**src/rtl/rf_wb_arbiter.sv**
```systemverilog
`default_nettype none
// ============================================================================
// Module   : rf_wb_arbiter
// Brief    : Round-robin arbiter sharing the register file write port among
//            NREQ writeback requesters, with a registered output stage and a
//            pending-destination bitmap. RF_WB_FWD_EN adds read forwarding.
// Revision : 1.0 - initial release
// ============================================================================
module rf_wb_arbiter #(
    parameter  int NREQ    = 3,
    parameter  int A_WIDTH = 5,
    parameter  int D_WIDTH = 32,
    localparam int IDW     = $clog2(NREQ)
) (
    input  logic                      clk,
    input  logic                      rst_n,
    input  logic [NREQ-1:0]           req_valid,
    input  logic [NREQ*A_WIDTH-1:0]   req_addr,
    input  logic [NREQ*D_WIDTH-1:0]   req_data,
    output logic [NREQ-1:0]           req_ready,
    output logic                      we3,
    output logic [A_WIDTH-1:0]        ad3,
    output logic [D_WIDTH-1:0]        wd3,
    output logic [IDW-1:0]            grant_id,
`ifdef RF_WB_FWD_EN
    input  logic [A_WIDTH-1:0]        ad1,
    input  logic [A_WIDTH-1:0]        ad2,
    input  logic [D_WIDTH-1:0]        rd1_rf,
    input  logic [D_WIDTH-1:0]        rd2_rf,
    output logic [D_WIDTH-1:0]        rd1,
    output logic [D_WIDTH-1:0]        rd2,
`endif
    output logic [2**A_WIDTH-1:0]     pending
);

    localparam logic [IDW-1:0] c_LAST_RST = IDW'(NREQ - 1);

    logic                 r_we3;
    logic [A_WIDTH-1:0]   r_ad3;
    logic [D_WIDTH-1:0]   r_wd3;
    logic [IDW-1:0]       r_grant_id;
    logic [IDW-1:0]       r_last;

    logic                 w_found;
    logic [IDW-1:0]       w_win;
    logic [IDW-1:0]       w_idx;
    logic [NREQ-1:0]      w_grant;
    logic [A_WIDTH-1:0]   w_addr;
    logic [D_WIDTH-1:0]   w_data;
    logic [2**A_WIDTH-1:0] w_pending;

    // First valid requester searching from last+1 upward, wrapping at NREQ.
    always_comb begin
        w_found = 1'b0;
        w_win   = '0;
        w_idx   = '0;
        w_grant = '0;
        for (int k = 1; k <= NREQ; k++) begin
            w_idx = IDW'((int'(r_last) + k) % NREQ);
            if (!w_found && req_valid[w_idx]) begin
                w_found = 1'b1;
                w_win   = w_idx;
            end
        end
        w_grant[w_win] = w_found;
    end

    assign w_addr    = req_addr[w_win*A_WIDTH +: A_WIDTH];
    assign w_data    = req_data[w_win*D_WIDTH +: D_WIDTH];
    assign req_ready = w_grant;

    always_ff @(posedge clk or negedge rst_n) begin
        if (!rst_n) begin
            r_we3      <= 1'b0;
            r_ad3      <= '0;
            r_wd3      <= '0;
            r_grant_id <= '0;
            r_last     <= c_LAST_RST;
        end else if (w_found) begin
            // x0 grants complete the handshake but never reach the file.
            r_we3      <= (w_addr != '0);
            r_ad3      <= w_addr;
            r_wd3      <= w_data;
            r_grant_id <= w_win;
            r_last     <= w_win;
        end else begin
            r_we3      <= 1'b0;
        end
    end

    always_comb begin
        w_pending = '0;
        for (int i = 0; i < NREQ; i++) begin
            if (req_valid[i]) begin
                w_pending[req_addr[i*A_WIDTH +: A_WIDTH]] = 1'b1;
            end
        end
        if (r_we3) begin
            w_pending[r_ad3] = 1'b1;
        end
        w_pending[0] = 1'b0;
    end

    assign pending  = w_pending;
    assign we3      = r_we3;
    assign ad3      = r_ad3;
    assign wd3      = r_wd3;
    assign grant_id = r_grant_id;

`ifdef RF_WB_FWD_EN
    assign rd1 = (r_we3 && (ad1 == r_ad3)) ? r_wd3 : rd1_rf;
    assign rd2 = (r_we3 && (ad2 == r_ad3)) ? r_wd3 : rd2_rf;
`endif

endmodule
`default_nettype wire
```
**config.mk**
```make
export PLATFORM = ihp-sg13g2
export DESIGN_NAME = rf_wb_arbiter
export DESIGN_NICKNAME = d
export VERILOG_FILES = /design/src/rtl/rf_wb_arbiter.sv
export SDC_FILE = /design/constraint.sdc
export NUM_CORES = 1
export LEC_CHECK = 0
export ABC_AREA = 1
export BUFFER_PORTS_ARGS = -buffer_cell sg13g2_buf_2
export CAP_MARGIN = 30
export CORE_ASPECT_RATIO = 1.2
export CORE_MARGIN = 25
export CORE_UTILIZATION = 31
export CTS_BUF_LIST = sg13g2_buf_8
export DETAILED_ROUTE_END_ITERATION = 7
export REMOVE_ABC_BUFFERS = 1
export SLEW_MARGIN = 30
export SYNTH_ARGS = -nofsm -noshare
export SYNTH_HDL_FRONTEND = slang
export SYNTH_SLANG_ARGS = --single-unit
```
**constraint.sdc**
```tcl
create_clock -name clk -period 3.3 [get_ports clk]
set_clock_uncertainty 0.05 [all_clocks]
set_input_delay 0 -clock clk [delete_from_list [all_inputs] [get_ports clk]]
set_output_delay 0 -clock clk [all_outputs]
set_load 0.01 [all_outputs]
```
**ihp-sg13g2_excerpts/config.mk**
```make
# Excerpt of ihp-sg13g2/config.mk
# A value set with ?= is a default, which the design's own settings replace.
export DONT_USE_CELLS += \
sg13g2_lgcp_1 \
sg13g2_sighold \
sg13g2_slgcp_1 \
sg13g2_dfrbp_2
export MIN_ROUTING_LAYER    ?= Metal2
export MAX_ROUTING_LAYER    ?= Metal5
```
**ihp-sg13g2_excerpts/tech.lef**
```lef
# Excerpt of ihp-sg13g2/lef/sg13g2_tech.lef
LAYER Metal2
  TYPE ROUTING ;
  DIRECTION VERTICAL ;
  PITCH 0.48 ;
  WIDTH 0.20 ;
END Metal2
LAYER Metal3
  TYPE ROUTING ;
  DIRECTION HORIZONTAL ;
  PITCH 0.42 ;
  WIDTH 0.20 ;
END Metal3
LAYER Metal4
  TYPE ROUTING ;
  DIRECTION VERTICAL ;
  PITCH 0.48 ;
  WIDTH 0.20 ;
END Metal4
LAYER Metal5
  TYPE ROUTING ;
  DIRECTION HORIZONTAL ;
  PITCH 0.42 ;
  WIDTH 0.20 ;
END Metal5
# Excerpt of ihp-sg13g2/lef/sg13g2_stdcell.lef
SITE CoreSite
  CLASS CORE ;
  SIZE 0.48 BY 3.78 ;
END CoreSite
```
**ihp-sg13g2_excerpts/setRC.tcl**
```tcl
# Excerpt of ihp-sg13g2/setRC.tcl
# Resistance in kohm and capacitance in pF, per um of wire. Final timing uses extracted values instead.
set_layer_rc -layer Metal2 -resistance 2.53519E-03 -capacitance 1.69121E-04
set_layer_rc -layer Metal3 -resistance 1.54329E-03 -capacitance 1.82832E-04
set_layer_rc -layer Metal4 -resistance 6.31424E-04 -capacitance 1.66454E-04
set_layer_rc -layer Metal5 -resistance 6.84051E-04 -capacitance 8.57431E-05
set_wire_rc -signal -resistance 2.07259E-03 -capacitance 1.73072E-04
set_wire_rc -clock -resistance 2.48603E-03 -capacitance 1.44812E-04
```
**ihp-sg13g2_excerpts/cells.lib**
```liberty
/* Excerpt of the cell library that the flow read, with its values unchanged. It holds, for a
   selection of cell families, the type with the most total area after synthesis of run 1. It also
   covers part of the worst setup path after synthesis of run 1. Delay tables are given for some
   arcs of that path, cut to the rows and columns near its slews and loads. Other cells, attributes
   and tables are omitted. */
/* ihp-sg13g2/lib/sg13g2_stdcell_typ_1p20V_25C.lib */
library (sg13g2_stdcell_typ_1p20V_25C) {
  delay_model : table_lookup;
  capacitive_load_unit (1,pf);
  leakage_power_unit : "1pW";
  time_unit : "1ns";
  voltage_unit : "1V";
  nom_temperature : 25;
  nom_voltage : 1.2;
  operating_conditions (sg13g2_stdcell_typ_1p20V_25C) {
    process : 1;
    temperature : 25;
    voltage : 1.2;
  }
  lu_table_template (TIMING_DELAY_7x7ds1) {
    variable_1 : input_net_transition;
    variable_2 : total_output_net_capacitance;
  }
  cell (sg13g2_a22oi_1) {
    area : 10.8486;
    cell_leakage_power : 138.865;
    pin (Y) {
      direction : "output";
      function : "!((A1*A2)+(B1*B2))";
    }
    pin (A1) {
      direction : "input";
      capacitance : 0.00310361;
      rise_capacitance : 0.00308057;
      fall_capacitance : 0.00312665;
    }
    pin (A2) {
      direction : "input";
      capacitance : 0.00309569;
      rise_capacitance : 0.00314706;
      fall_capacitance : 0.00304433;
    }
    pin (B1) {
      direction : "input";
      capacitance : 0.00303787;
      rise_capacitance : 0.00317505;
      fall_capacitance : 0.0029007;
    }
    pin (B2) {
      direction : "input";
      capacitance : 0.00301539;
      rise_capacitance : 0.00307879;
      fall_capacitance : 0.002952;
    }
  }
  cell (sg13g2_buf_8) {
    area : 23.5872;
    pin (X) {
      direction : "output";
      function : "A";
      timing () {
        related_pin : "A";
        timing_sense : positive_unate;
        timing_type : combinational;
        cell_rise (TIMING_DELAY_7x7ds1) {
          index_1 ("0.0186, 0.0966");
          index_2 ("0.001, 0.1872");
          values ( \
            "0.0558704, 0.128711", \
            "0.0936785, 0.167695" \
          );
        }
      }
    }
    pin (A) {
      direction : "input";
      capacitance : 0.00856578;
      rise_capacitance : 0.00870885;
      fall_capacitance : 0.00842272;
    }
  }
  cell (sg13g2_dfrbpq_1) {
    area : 48.9888;
    cell_leakage_power : 510.516;
    pin (Q) {
      direction : "output";
      function : "IQ";
      timing () {
        related_pin : "CLK";
        timing_sense : non_unate;
        timing_type : rising_edge;
        cell_rise (TIMING_DELAY_7x7ds1) {
          index_1 ("0.0186, 0.0966, 0.174");
          index_2 ("0.001, 0.0234");
          values ( \
            "0.156312, 0.221556", \
            "0.193883, 0.259702", \
            "0.219552, 0.28525" \
          );
        }
      }
    }
    pin (CLK) {
      direction : "input";
      capacitance : 0.00276968;
      rise_capacitance : 0.00296935;
      fall_capacitance : 0.00253673;
    }
    pin (D) {
      direction : "input";
      capacitance : 0.00141962;
      rise_capacitance : 0.00140953;
      fall_capacitance : 0.00142972;
    }
    pin (RESET_B) {
      direction : "input";
      capacitance : 0.00508666;
      rise_capacitance : 0.00509659;
      fall_capacitance : 0.00507838;
    }
    ff (IQ,IQN) {
      clear : "RESET_B'";
      clocked_on : "CLK";
      next_state : "D";
    }
  }
  cell (sg13g2_nand2_1) {
    area : 7.2576;
    cell_leakage_power : 81.2456;
    pin (Y) {
      direction : "output";
      function : "!(A*B)";
    }
    pin (A) {
      direction : "input";
      capacitance : 0.00288593;
      rise_capacitance : 0.00292764;
      fall_capacitance : 0.00284422;
    }
    pin (B) {
      direction : "input";
      capacitance : 0.00297812;
      rise_capacitance : 0.00309603;
      fall_capacitance : 0.0028602;
    }
  }
  cell (sg13g2_nand2_2) {
    area : 10.8864;
    pin (Y) {
      direction : "output";
      function : "!(A*B)";
      timing () {
        related_pin : "B";
        timing_sense : negative_unate;
        timing_type : combinational;
        cell_fall (TIMING_DELAY_7x7ds1) {
          index_1 ("0.0186, 0.0966");
          index_2 ("0.001, 0.0468");
          values ( \
            "0.0335398, 0.133185", \
            "0.0573555, 0.170153" \
          );
        }
      }
    }
    pin (A) {
      direction : "input";
      capacitance : 0.00559162;
      rise_capacitance : 0.00568422;
      fall_capacitance : 0.00549903;
    }
    pin (B) {
      direction : "input";
      capacitance : 0.00571313;
      rise_capacitance : 0.00595231;
      fall_capacitance : 0.00547395;
    }
  }
  cell (sg13g2_nor2b_2) {
    area : 12.7008;
    pin (Y) {
      direction : "output";
      function : "!(A+!B_N)";
      timing () {
        related_pin : "B_N";
        timing_sense : positive_unate;
        timing_type : combinational;
        cell_rise (TIMING_DELAY_7x7ds1) {
          index_1 ("0.0186, 0.0966");
          index_2 ("0.001, 0.0468, 0.078");
          values ( \
            "0.0785573, 0.213982, 0.30378", \
            "0.116584, 0.252127, 0.34221" \
          );
        }
      }
    }
    pin (A) {
      direction : "input";
      capacitance : 0.00567165;
      rise_capacitance : 0.00582798;
      fall_capacitance : 0.00551533;
    }
    pin (B_N) {
      direction : "input";
      capacitance : 0.00268047;
      rise_capacitance : 0.00272502;
      fall_capacitance : 0.00263592;
    }
  }
}
```
### Cells and area after synthesis of run 1, for the excerpt's cell types

Instances and area:

| cell | number | total area (um^2) |
|---|---|---|
| dfrbpq_1 | 41 | 2008.5 |
| a22oi_1 | 63 | 683.5 |
| nand2_1 | 70 | 508.0 |
| buf_8 | 8 | 188.7 |
| nand2_2 | 11 | 119.8 |
| nor2b_2 | 3 | 38.1 |
| types not in the excerpt (18) | 285 | 2523.8 |
| all cells | 481 | 6070.4 |

### Slew, load and delay along the worst setup path after synthesis of run 1

Ideal clock, no wire load.

| start of the path | value |
|---|---|
| path type | reg-to-reg |
| clock arrival at the launching flip-flop | 0.0000 ns |

Arc by arc:

| cell | timing arc | edges | input transition (ns) | fanout | output load (pF) | arc delay (ns) |
|---|---|---|---|---|---|---|
| dfrbpq_1 | CLK->Q | rise->rise | 0.0000 | 2 | 0.0110 | 0.1764 |
| buf_8 | A->X | rise->rise | 0.0555 | 7 | 0.0317 | 0.0859 |
| nand2_2 | B->Y | rise->fall | 0.0308 | 6 | 0.0197 | 0.0788 |
| nand3_1 | C->Y | fall->rise | 0.0708 | 2 | 0.0058 | 0.0675 |
| nand2_1 | B->Y | rise->fall | 0.0529 | 1 | 0.0058 | 0.0672 |
| nor2_2 | A->Y | fall->rise | 0.0498 | 2 | 0.0058 | 0.0638 |
| nand3_1 | A->Y | rise->fall | 0.0474 | 1 | 0.0036 | 0.0693 |
| buf_4 | A->X | fall->fall | 0.0589 | 6 | 0.0200 | 0.0950 |
| nand2_2 | B->Y | fall->rise | 0.0315 | 1 | 0.0087 | 0.0402 |
| buf_8 | A->X | rise->rise | 0.0334 | 9 | 0.0436 | 0.0798 |
| nand2_2 | A->Y | rise->fall | 0.0355 | 1 | 0.0028 | 0.0365 |
| nand3_1 | A->Y | fall->rise | 0.0248 | 1 | 0.0057 | 0.0412 |
| nand2_2 | A->Y | rise->fall | 0.0506 | 2 | 0.0087 | 0.0547 |
| nor2_2 | A->Y | fall->rise | 0.0436 | 1 | 0.0027 | 0.0522 |
| nor2b_2 | B_N->Y | rise->rise | 0.0341 | 1 | 0.0030 | 0.0920 |
| nor2b_1 | A->Y | rise->fall | 0.0412 | 1 | 0.0014 | 0.0292 |

| end of the path | value |
|---|---|
| data arrival time | 1.1297 ns |
| data required time | 3.1318 ns |
| path slack | 2.0021 ns |

==> metrics.yaml, run 1 <==
status: "completed"
final_common_cell: "buf_2"
insertion_delay_ns: 0.17
hp-class: "in -> reg"
fin_cells: 745
synth_cells: 481
synth_cell_types: 24
vias: 4497
routed_wl_um: 22300
netlist_area_um2: 6070
p_leak_nw: 717
wl_per_cell_um: 30.0
die_h_um: 203
overflow: 0
core_um2: 19200
gr-max-usage-layer: "Metal2"
metal4_usage_pct: 0.185
wl_metal3_um: 12100
cts_tree: "built"
clock-sinks: 41
grt_max_degree: 9
drcViolationCount: 0
drt_first_pass_iters: 4
crit_arrival_ns: 2.46
final_hold_viol_count: 0
startpoint_type: "flip-flop"
synth_top_cell_area_share_pct: 33.1
clk_pin_slew_ns: 0.03
grt.total_usage_pct: 8.05
wl_metal2_um: 9260
worst_slew_margin_rel_pct: 71.8
htreeDepth: 3
slew_violations: 0
fin_nets: 856
initial_core_util_pct: 31.6
pin_count: 191
min_to: "wd3[19]"
end_kind: "flip-flop"
holdPathStages: 3
dpl.hpwl_um: 18400
ff2ff_path_depth: 14
use_metal3_pct: 15.2
grt_pass1_wl_um: 32600
root_buffer: "buf_8"
reg2reg_from: "grant_id[0]"
drv_cap: 0
grt_pass1_vias: 4541
ys_warn_count: 1
wl_metal4_um: 1010
antenna_found_initial: 0
ctsResizeCount: 0
clockBufferDepth: 2
layout_common_cells: "buf_2 (189), nand2_1 (70), a22oi_1 (63)"
critPathRequiredTime_ns: 3.30
layout-drive-gt1-share_pct: 30.1
port-buffer-count: 189
setup_violations: 0
via_per_inst: 6.04
routabilityCongestion: 0.629
fp.dieW_um: 178
worstReg2RegEnd: "wd3[0]"
postCtsSetupBuffers: 0
cts_buffers: 9
rows: 40
rrSetupSlack_ns: 0.84
min_from: "req_data[51]"
cts_hold_buf: 53
p_per_area_nw_per_um2: 358
min_period_over_period_pct: 74.5
fin_crit_ns: 2.46
crit_type: "reg -> reg"
yosysSeqAreaShare_pct: 33.1
die-area_um2: 36100
ys_ff_latch: 41
synth.avg_cell_area_um2: 12.6
ant_nets: 0
n_fill_cell: 1186
area_growth_syn_to_layout_pct: 44.3
nWellTaps: 0
worst_slew_pin_slew_ns: 0.706
antennaDiodeCount: 0
synth_top_area_cell: "dfrbpq_1"
ir_worst_vdd_mv: 9.71
synth_area_leaders: "dfrbpq_1 (33%), a22oi_1 (11%), nand2_1 (8.4%)"
first_iter_violations: 337
worstPathMaxFanout: 8
place_inst: 675
clock.fmax_mhz: 407
use_metal2_pct: 17.0
drv_fanout: 0
rsz0062_at_grt: "false"
setup_tns_ns: 0
==> worst max-delay path: stages, from the launching register on <==
cell	delay [ns]
dfrbpq_1	0.27
nand2_2	0.14
nand3_1	0.09
nand2_1	0.08
nor2_2	0.07
nand3_1	0.23
nand2_2	0.13
buf_1	0.14
buf_1	0.16
buf_1	0.17
buf_1	0.19
nor2b_1	0.07
a21oi_1	0.07
o21ai_1	0.07
dlygate4sd3_1	0.40
==> layer usage <==
layer	vias to the layer above	share of wire, %
Metal2	2080	41
Metal5	-	0
Metal1	2249	-
Metal4	0	4.5
Metal3	168	54
==> registers in the layout (all words and copies together) (netlist names) <==
| name | count |
|---|---|
| grant_id | 2 |
| ad3 | 5 |
| r_last | 1 |
| wd3 | 32 |
| we3 | 1 |
==> per-stage QoR <==
step / worst slack, ns / util (%) / cell area, µm² / total power [mW] / hold slack (ns)
6_report: 0.840 / 45.6 / 8760 / 3.14 / 0.00926
5_1_grt: 0.671 / 45.6 / 8760 / 3.34 / 0.00956
3_5_place_dp: 1.26 / 39.7 / 7630 / 2.52 / 0.153
3_3_place_gp: 1.37 / 39.7 / 7630 / 2.49 / 0.148
2_1_floorplan: 1.39 / - / 5680 / 1.89 / 0.0470
4_1_cts: 0.867 / 45.5 / 8750 / 3.13 / 0.00146
==> worst max path at each step <==
stage / start / end / slack, ns / cells past startpoint
3_3_place_gp: grant_id[0] / wd3[12] / 1.37 / 13
2_1_floorplan: req_valid[1] / ad3[0] / 1.39 / 3
6_report: grant_id[0] / wd3[0] / 0.84 / 14
4_1_cts: grant_id[0] / wd3[18] / 0.87 / 14
3_5_place_dp: grant_id[0] / wd3[11] / 1.26 / 13
5_1_grt: grant_id[0] / wd3[15] / 0.67 / 14
==> cells by family after synthesis <==
kind of cell	after synthesis	share of synthesized area [%]
AO/OA/AOI/OAI	142	23.1
other	1	0.120
buffers and inverters	61	9.71
flip-flops	41	33.1
AND/OR/NAND/NOR	235	33.8
XOR/XNOR	1	0.239
==> power breakdown <==
| part | switching [mW] | internal, mW |
|---|---|---|
| registers | 0.113 | 1.04 |
| clock network | 0.130 | 0.206 |
| logic | 0.888 | 0.763 |
==> area by class of cell <==
class                           count  area [µm²]  area share [%]
Clock inverter                      7        38.1           0.435
Sequential cell                    41        2010            22.9
Clock buffer                        9         212            2.42
Timing Repair Buffer              275        2830            32.3
Multi-Input combinational cell    378        3470            39.6
Inverter                           34         200            2.28
Tie cell                            1        7.26          0.0828
==> synthesized netlist by cell type <==
master / number
tielo: 1
nor2_2: 8
xnor2_1: 1
inv_4: 2
dfrbpq_1: 41
nand3_1: 27
or2_1: 1
a21oi_1: 39
nand2b_1: 16
nand4_1: 10
nand2_2: 11
nor2_1: 10
buf_1: 8
nor2b_2: 3
buf_8: 8
nor2b_1: 33
o21ai_1: 40
nor3_1: 46
nand2_1: 70
buf_2: 3
buf_4: 8
a22oi_1: 63
inv_1: 30
inv_2: 2
Note: power is estimated with default switching activity, not from simulation.
==> run 2, diff against run 1 <==
Settings changed: ABC_AREA 1 to 0.
Clock period 3.3 ns to 2.3 ns, I/O delays scaled along.
==> run 2 against run 1 <==
Setup slack got worse by 0.093 ns. Global-route usage fell by 0.067 points. Largest power group is now registers. Die area rose by 0.57%. Sequential share of layout area rose by 1.3 points. Cell count fell by 11%. Wire length fell by 1.0%.
==> metrics.yaml, run 2 <==
via_per_inst: 6.28  # was 6.04
ff_latch_area_um2: 2010  # unchanged
crit_slowest_cell: "dfrbpq_1"  # was dlygate4sd3_1
pin_count: 191  # unchanged
grt_max_degree: 9  # unchanged
crit_type: "reg -> out"  # was reg -> reg
n_fill_cell: 1196  # was 1,186
critPathRequiredTime_ns: 2.25  # was 3.30 ns
ys_warn_count: 1  # unchanged
layout-drive-gt1-share_pct: 30.6  # was 30.1%
synth_cells: 428  # was 481
synth_top_area_cell: "dfrbpq_1"  # unchanged
routed_wl_um: 22100  # was 22,300 µm
min_from: "req_data[46]"  # was req_data[51]
htreeDepth: 3  # unchanged
drv_cap: 0  # unchanged
yosysMostFrequentCell: "nand2_1"  # unchanged
slew_violations: 0  # unchanged
clk_pin_slew_ns: 0.03  # about the same
ff2ff_path_depth: 9  # was 14
rrSetupSlack_ns: 0.77  # was 0.84 ns
grt_pass1_vias: 4335  # was 4,541
worstPathMaxFanout: 8  # unchanged
cts_hold_buf: 33  # was 53
area_growth_syn_to_layout_pct: 35.3  # was 44.3%
fin_crit_ns: 1.55
synth_common_cells: "nand2_1 (107), a22oi_1 (96), dfrbpq_1 (41)"  # was nand2_1 (70), a22oi_1 (63), nor3_1 (46)
synth_cell_types: 29  # was 24
wl_per_cell_um: 33.3  # was 30.0 µm
critPathTopFamily: "buffers and inverters"  # unchanged
multi_input_area_um2: 3430  # was 3470 µm²
die-area_um2: 36400  # was 36,100 µm²
die_h_um: 204  # was 203 µm
core_um2: 19300  # was 19,200 µm²
initial_core_util_pct: 31.7  # was 31.6%
total_power_mw: 2.27  # was 3.14 mW
worst-path-buf-inv: 5  # unchanged
drcViolationCount: 0  # unchanged
grt_pass1_wl_um: 32300  # was 32,600 µm
nWellTaps: 0  # unchanged
ys_ff_latch: 41  # unchanged
rsz0062_at_grt: "false"  # unchanged
crit_top_cell: "buf_1"  # unchanged
reg2reg_from: "r_last[1]"  # was grant_id[0]
drv_fanout: 0  # unchanged
slowest_delay_ns: 0.24  # was 0.40 ns
path_cells: "inv_1 > o21ai_1 > and3_1 > buf_1 > buf_1 > buf_1 > nor3_1 > buf_2"  # was nand2_2 > nand3_1 > nand2_1 > nor2_2 > nand3_1 > nand2_2 > buf_1 > buf_1 > buf_1 > buf_1 > nor2b_1 > a21oi_1 > o21ai_1 > dlygate4sd3_1
rows: 40  # unchanged
postCtsSetupBuffers: 0  # unchanged
clockBufferDepth: 2  # unchanged
final_common_cell: "buf_2"  # unchanged
ys_dominant_reg_cell: "dfrbpq_1"  # unchanged
layout_common_cells: "buf_2 (189), nand2_1 (107), a22oi_1 (96)"  # was buf_2 (189), nand2_1 (70), a22oi_1 (63)
antennaDiodeCount: 0  # unchanged
synth_area_leaders: "dfrbpq_1 (33%), a22oi_1 (17%), nand2_1 (13%)"  # was dfrbpq_1 (33%), a22oi_1 (11%), nand2_1 (8.4%)
cts_tree: "built"  # unchanged
fp.dieW_um: 178  # about the same
vias: 4169  # was 4,497
setup_violations: 0  # unchanged
p_per_area_nw_per_um2: 274  # was 358 nW/µm²
synth.avg_cell_area_um2: 14.3  # was 12.6 µm²
design_area_um2: 8280  # was 8760 µm²
worstReg2RegEnd: "wd3[25]"  # was wd3[0]
first_iter_violations: 213  # was 337
startpoint_type: "flip-flop"  # unchanged
insertion_delay_ns: 0.17  # about the same
largest_register_ffs: 32  # unchanged
placed_cell_area_um2: 7490  # was 7630 µm²
final_hold_viol_count: 0  # unchanged
ant_nets: 0  # unchanged
min_period_over_period_pct: 67.5
worst_slew_pin_slew_ns: 0.638  # was 0.706 ns
hp-class: "in -> reg"  # unchanged
yosysSeqAreaShare_pct: 32.8  # was 33.1%
holdPathStages: 4  # was 3
synth_top_cell_area_share_pct: 32.8  # was 33.1%
clock.fmax_mhz: 644
worst_slew_margin_rel_pct: 74.5  # was 71.8%
p_leak_nw: 746  # was 717 nW
netlist_area_um2: 6120  # was 6070 µm²
ir_worst_vdd_mv: 2.66  # was 9.71 mV
drt_first_pass_iters: 4  # unchanged
antenna_found_initial: 0  # unchanged
root_buffer: "buf_8"  # unchanged
overflow: 0  # unchanged
port-buffer-count: 189  # unchanged
min_to: "wd3[14]"  # was wd3[19]
fin_nets: 775  # was 856
grt.total_usage_pct: 7.99  # was 8.05%
dpl.hpwl_um: 17700  # was 18,400 µm
routabilityCongestion: 0.630  # was 0.629
cts_buffers: 9  # unchanged
end_kind: "output pin"  # was flip-flop
clock-sinks: 41  # unchanged
ctsResizeCount: 0  # unchanged
status: "completed"  # unchanged
crit_arrival_ns: 1.50  # was 2.46 ns
setup_tns_ns: 0  # unchanged
-- run 2: area by class of cell --
type	count	area share (%)
multi-input cells	336	41.4
repair buffers	257	30.3
flip-flops and latches	41	24.3
clock buffers	9	2.56
inverters	13	0.920
clock inverters	7	0.460
tie cells	1	0.0876
-- run 2: tightest hold or removal path, stage by stage --
cell,delay (ns)
buf_2,0.05
mux2_1,0.08
nand2_1,0.05
nand2_1,0.03
-- run 2: layer usage --
layer	vias to the layer above	GRT usage (%)	routed length (µm)
Metal1	2045	-	-
Metal2	1969	17.9	9930
Metal3	151	14.3	11400
Metal4	4	0	704
Metal5	-	0	30
-- run 2: how the worst max path moves through the flow --
stage,from,to,slack [ns],depth (start not counted)
after floorplan,req_valid[2],wd3[0],0.44,5
after global placement,r_last[1],wd3[16],0.86,9
after detailed placement,r_last[1],wd3[19],0.78,9
after CTS,r_last[1],req_ready[0],0.72,8
after global routing,r_last[1],req_ready[0],0.59,8
final,r_last[1],req_ready[0],0.75,8
-- run 2: power breakdown --
group          switching [mW]  internal [mW]  total [mW]
Combinational           0.340          0.305       0.644
Clock                   0.187          0.296       0.484
Sequential             0.0494           1.09        1.14
Total                   0.576           1.69        2.27
-- run 2: per-stage QoR --
| stage | utilization (%) | worst slack (ns) | hold slack [ns] | std cells |
|---|---|---|---|---|
| 2_1_floorplan | - | 0.443 | 0.0470 | 391 |
| 3_3_place_gp | 38.8 | 0.865 | 0.147 | 615 |
| 3_5_place_dp | 38.8 | 0.779 | 0.146 | 615 |
| 4_1_cts | 42.9 | 0.723 | 0.0415 | 664 |
| 5_1_grt | 42.9 | 0.586 | 0.0367 | 664 |
| 6_report | 42.9 | 0.747 | 0.0547 | 664 |
-- run 2: logic make-up (layout without fill, tap and decap cells) --
group,Yosys count,after routing,share of synthesized area [%]
compound gates,118,118,20.6
buf+inv,50,286,11.0
flops,41,41,32.8
mux,36,36,10.7
other cells,1,1,0.119
simple gates,182,182,24.7
==> run 3, diff against run 2 <==
Clock period 2.3 ns to 1.4 ns, I/O delays scaled along.
==> run 3 against run 2 <==
Sequential power rose by 64%. Die area unchanged. Clock power grew 63%. Wire length up 0.17%. Highest routed layer is now Metal4. Design area up 1.2%. Non-clock buffer count rose by 4. Sequential share of layout area down 0.30 points. Worst hold slack improved by 0.0014 ns. Combinational power up 69%. Via count is 0.41% lower.
==> metrics.yaml, run 3 (synthesized netlist as in run 2, its figures left out) <==
n_fill_cell: 1224  # was 1,196
setup_tns_ns: 0  # unchanged
final_common_cell: "buf_2"  # unchanged
drt_first_pass_iters: 4  # unchanged
fin_crit_ns: 1.30
min_to: "wd3[31]"  # was wd3[14]
holdPathStages: 4  # unchanged
clock-sinks: 41  # unchanged
via_per_inst: 6.22  # was 6.28
fin_cells: 668  # was 664
placed_cell_area_um2: 7580  # was 7490 µm²
reg2reg_from: "r_last[1]"  # unchanged
area_growth_syn_to_layout_pct: 37.0  # was 35.3%
grt_pass1_wl_um: 31800  # was 32,300 µm
grt_pass1_vias: 4273  # was 4,335
cts_tree: "built"  # unchanged
critPathTopFamily: "compound AO/OA/AOI/OAI gates"  # was buffers and inverters
worst_slew_pin_slew_ns: 0.468  # was 0.638 ns
rows: 40  # unchanged
nWellTaps: 0  # unchanged
insertion_delay_ns: 0.17  # about the same
multi_input_area_um2: 3440  # was 3430 µm²
crit_top_cell: "mux2_1"  # was buf_1
worstReg2RegEnd: "we3"  # was wd3[25]
grt_max_degree: 9  # unchanged
drv_fanout: 0  # unchanged
pin_count: 191  # unchanged
min_period_over_period_pct: 92.8
p_leak_nw: 732  # was 746 nW
layout_common_cells: "buf_2 (192), nand2_1 (107), a22oi_1 (96)"  # was buf_2 (189), nand2_1 (107), a22oi_1 (96)
initial_core_util_pct: 31.7  # unchanged
rsz0062_at_grt: "false"  # unchanged
antenna_found_initial: 0  # unchanged
total_power_mw: 3.75  # was 2.27 mW
end_kind: "flip-flop"  # was output pin
clk_pin_slew_ns: 0.03  # about the same
path_cells: "inv_1 > a22oi_1 > nand2_2 > inv_4 > mux2_1 > mux2_1 > a221oi_1 > a21oi_1"  # was inv_1 > o21ai_1 > and3_1 > buf_1 > buf_1 > buf_1 > nor3_1 > buf_2
place_inst: 619  # was 615
vias: 4152  # was 4,169
p_per_area_nw_per_um2: 447  # was 274 nW/µm²
ff_latch_area_um2: 2010  # unchanged
dp_slack_ns: 0.0832  # was 0.779 ns
fin_ws_ns: 0.101  # was 0.747 ns
slowest_delay_ns: 0.23  # was 0.24 ns
rrSetupSlack_ns: 0.10  # was 0.77 ns
antennaDiodeCount: 0  # unchanged
cts_buffers: 9  # unchanged
hold_slack_ns: 0.0562  # was 0.0547 ns
worstPathMaxFanout: 7  # was 8
fin_nets: 779  # was 775
status: "completed"  # unchanged
startpoint_type: "flip-flop"  # unchanged
first_iter_violations: 265  # was 213
ir_worst_vdd_mv: 8.36  # was 2.66 mV
ant_nets: 0  # unchanged
root_buffer: "buf_8"  # unchanged
crit_slowest_cell: "dfrbpq_1"  # unchanged
largest_register_ffs: 32  # unchanged
utilization_pct: 43.4  # was 42.9%
routabilityCongestion: 0.631  # was 0.630
overflow: 0  # unchanged
hp-class: "in -> reg"  # unchanged
setup_violations: 0  # unchanged
wl_per_cell_um: 33.2  # was 33.3 µm
crit_arrival_ns: 1.29  # was 1.50 ns
htreeDepth: 3  # unchanged
clockBufferDepth: 2  # unchanged
dpl.hpwl_um: 18100  # was 17,700 µm
fp.dieW_um: 178  # unchanged
layout-drive-gt1-share_pct: 31.9  # was 30.6%
ff2ff_path_depth: 8  # was 9
die_h_um: 204  # unchanged
drcViolationCount: 0  # unchanged
crit_type: "reg -> reg"  # was reg -> out
final_hold_viol_count: 0  # unchanged
critPathRequiredTime_ns: 1.40  # was 2.25 ns
routed_wl_um: 22100  # about the same
core_um2: 19300  # unchanged
worst_slew_margin_rel_pct: 81.3  # was 74.5%
postCtsSetupBuffers: 0  # unchanged
drv_cap: 0  # unchanged
grt.total_usage_pct: 7.92  # was 7.99%
min_from: "req_data[63]"  # was req_data[46]
clock.fmax_mhz: 770
die-area_um2: 36400  # unchanged
slew_violations: 0  # unchanged
design_area_um2: 8380  # was 8280 µm²
worst-path-buf-inv: 2  # was 5
port-buffer-count: 189  # unchanged
[run 3: changes by cell type in the layout (fill, tap and decap cells not counted)]
cell      change
and3_2        +1
and3_1        -1
nand2b_2      +1
buf_4         +2
nand2b_1      -1
buf_2         +3
buf_8         +3
buf_1         -4
[run 3: cell type report]
| type | count | area share [%] |
|---|---|---|
| clock inverter | 7 | 0.454 |
| tie | 1 | 0.0866 |
| timing repair buffer | 261 | 31.1 |
| clock buffer | 9 | 2.53 |
| sequential | 41 | 24.0 |
| multi-input combinational | 336 | 41.0 |
| inverter | 13 | 0.909 |
[run 3: metal layers]
layer   share of wire [%]  routed length [µm]  vias to the layer above  global-route usage (%)
Metal5                  0                   0                        -                       0
Metal4                4.1                 905                        0                   0.135
Metal2                 45                9910                     1936                    17.7
Metal1                  -                   -                     2051                       -
Metal3                 51               11300                      165                    14.2
[run 3: where the power goes]
part / internal, mW / switching (mW) / total, mW
sequential: 1.79 / 0.0826 / 1.87
clock: 0.487 / 0.300 / 0.787
combinational: 0.526 / 0.563 / 1.09
[run 3: what timing repair did]
item,CTS,global route
resized for setup,0,5
hold endpoints to repair,36,0
hold buffers,33,0
setup endpoints to repair,0,5
[run 3: how the worst max path moves through the flow]
stage                  from           end  slack (ns)  cells after the start
2_1_floorplan  req_valid[2]        wd3[0]       -0.46                      5
3_3_place_gp    grant_id[0]       wd3[14]        0.16                      6
3_5_place_dp      r_last[1]       wd3[22]        0.08                      9
4_1_cts         grant_id[0]  req_ready[0]        0.03                      6
5_1_grt           r_last[1]           we3       0.003                      8
6_report          r_last[1]           we3        0.10                      8
[run 3: worst reg2reg max path, stage delays in order (launching register included)]
cell and delay [ns]:
dfrbpq_1 0.23, inv_1 0.08, a22oi_1 0.12, nand2_2 0.11
inv_4 0.08, mux2_1 0.17, mux2_1 0.14, a221oi_1 0.11
a21oi_1 0.09
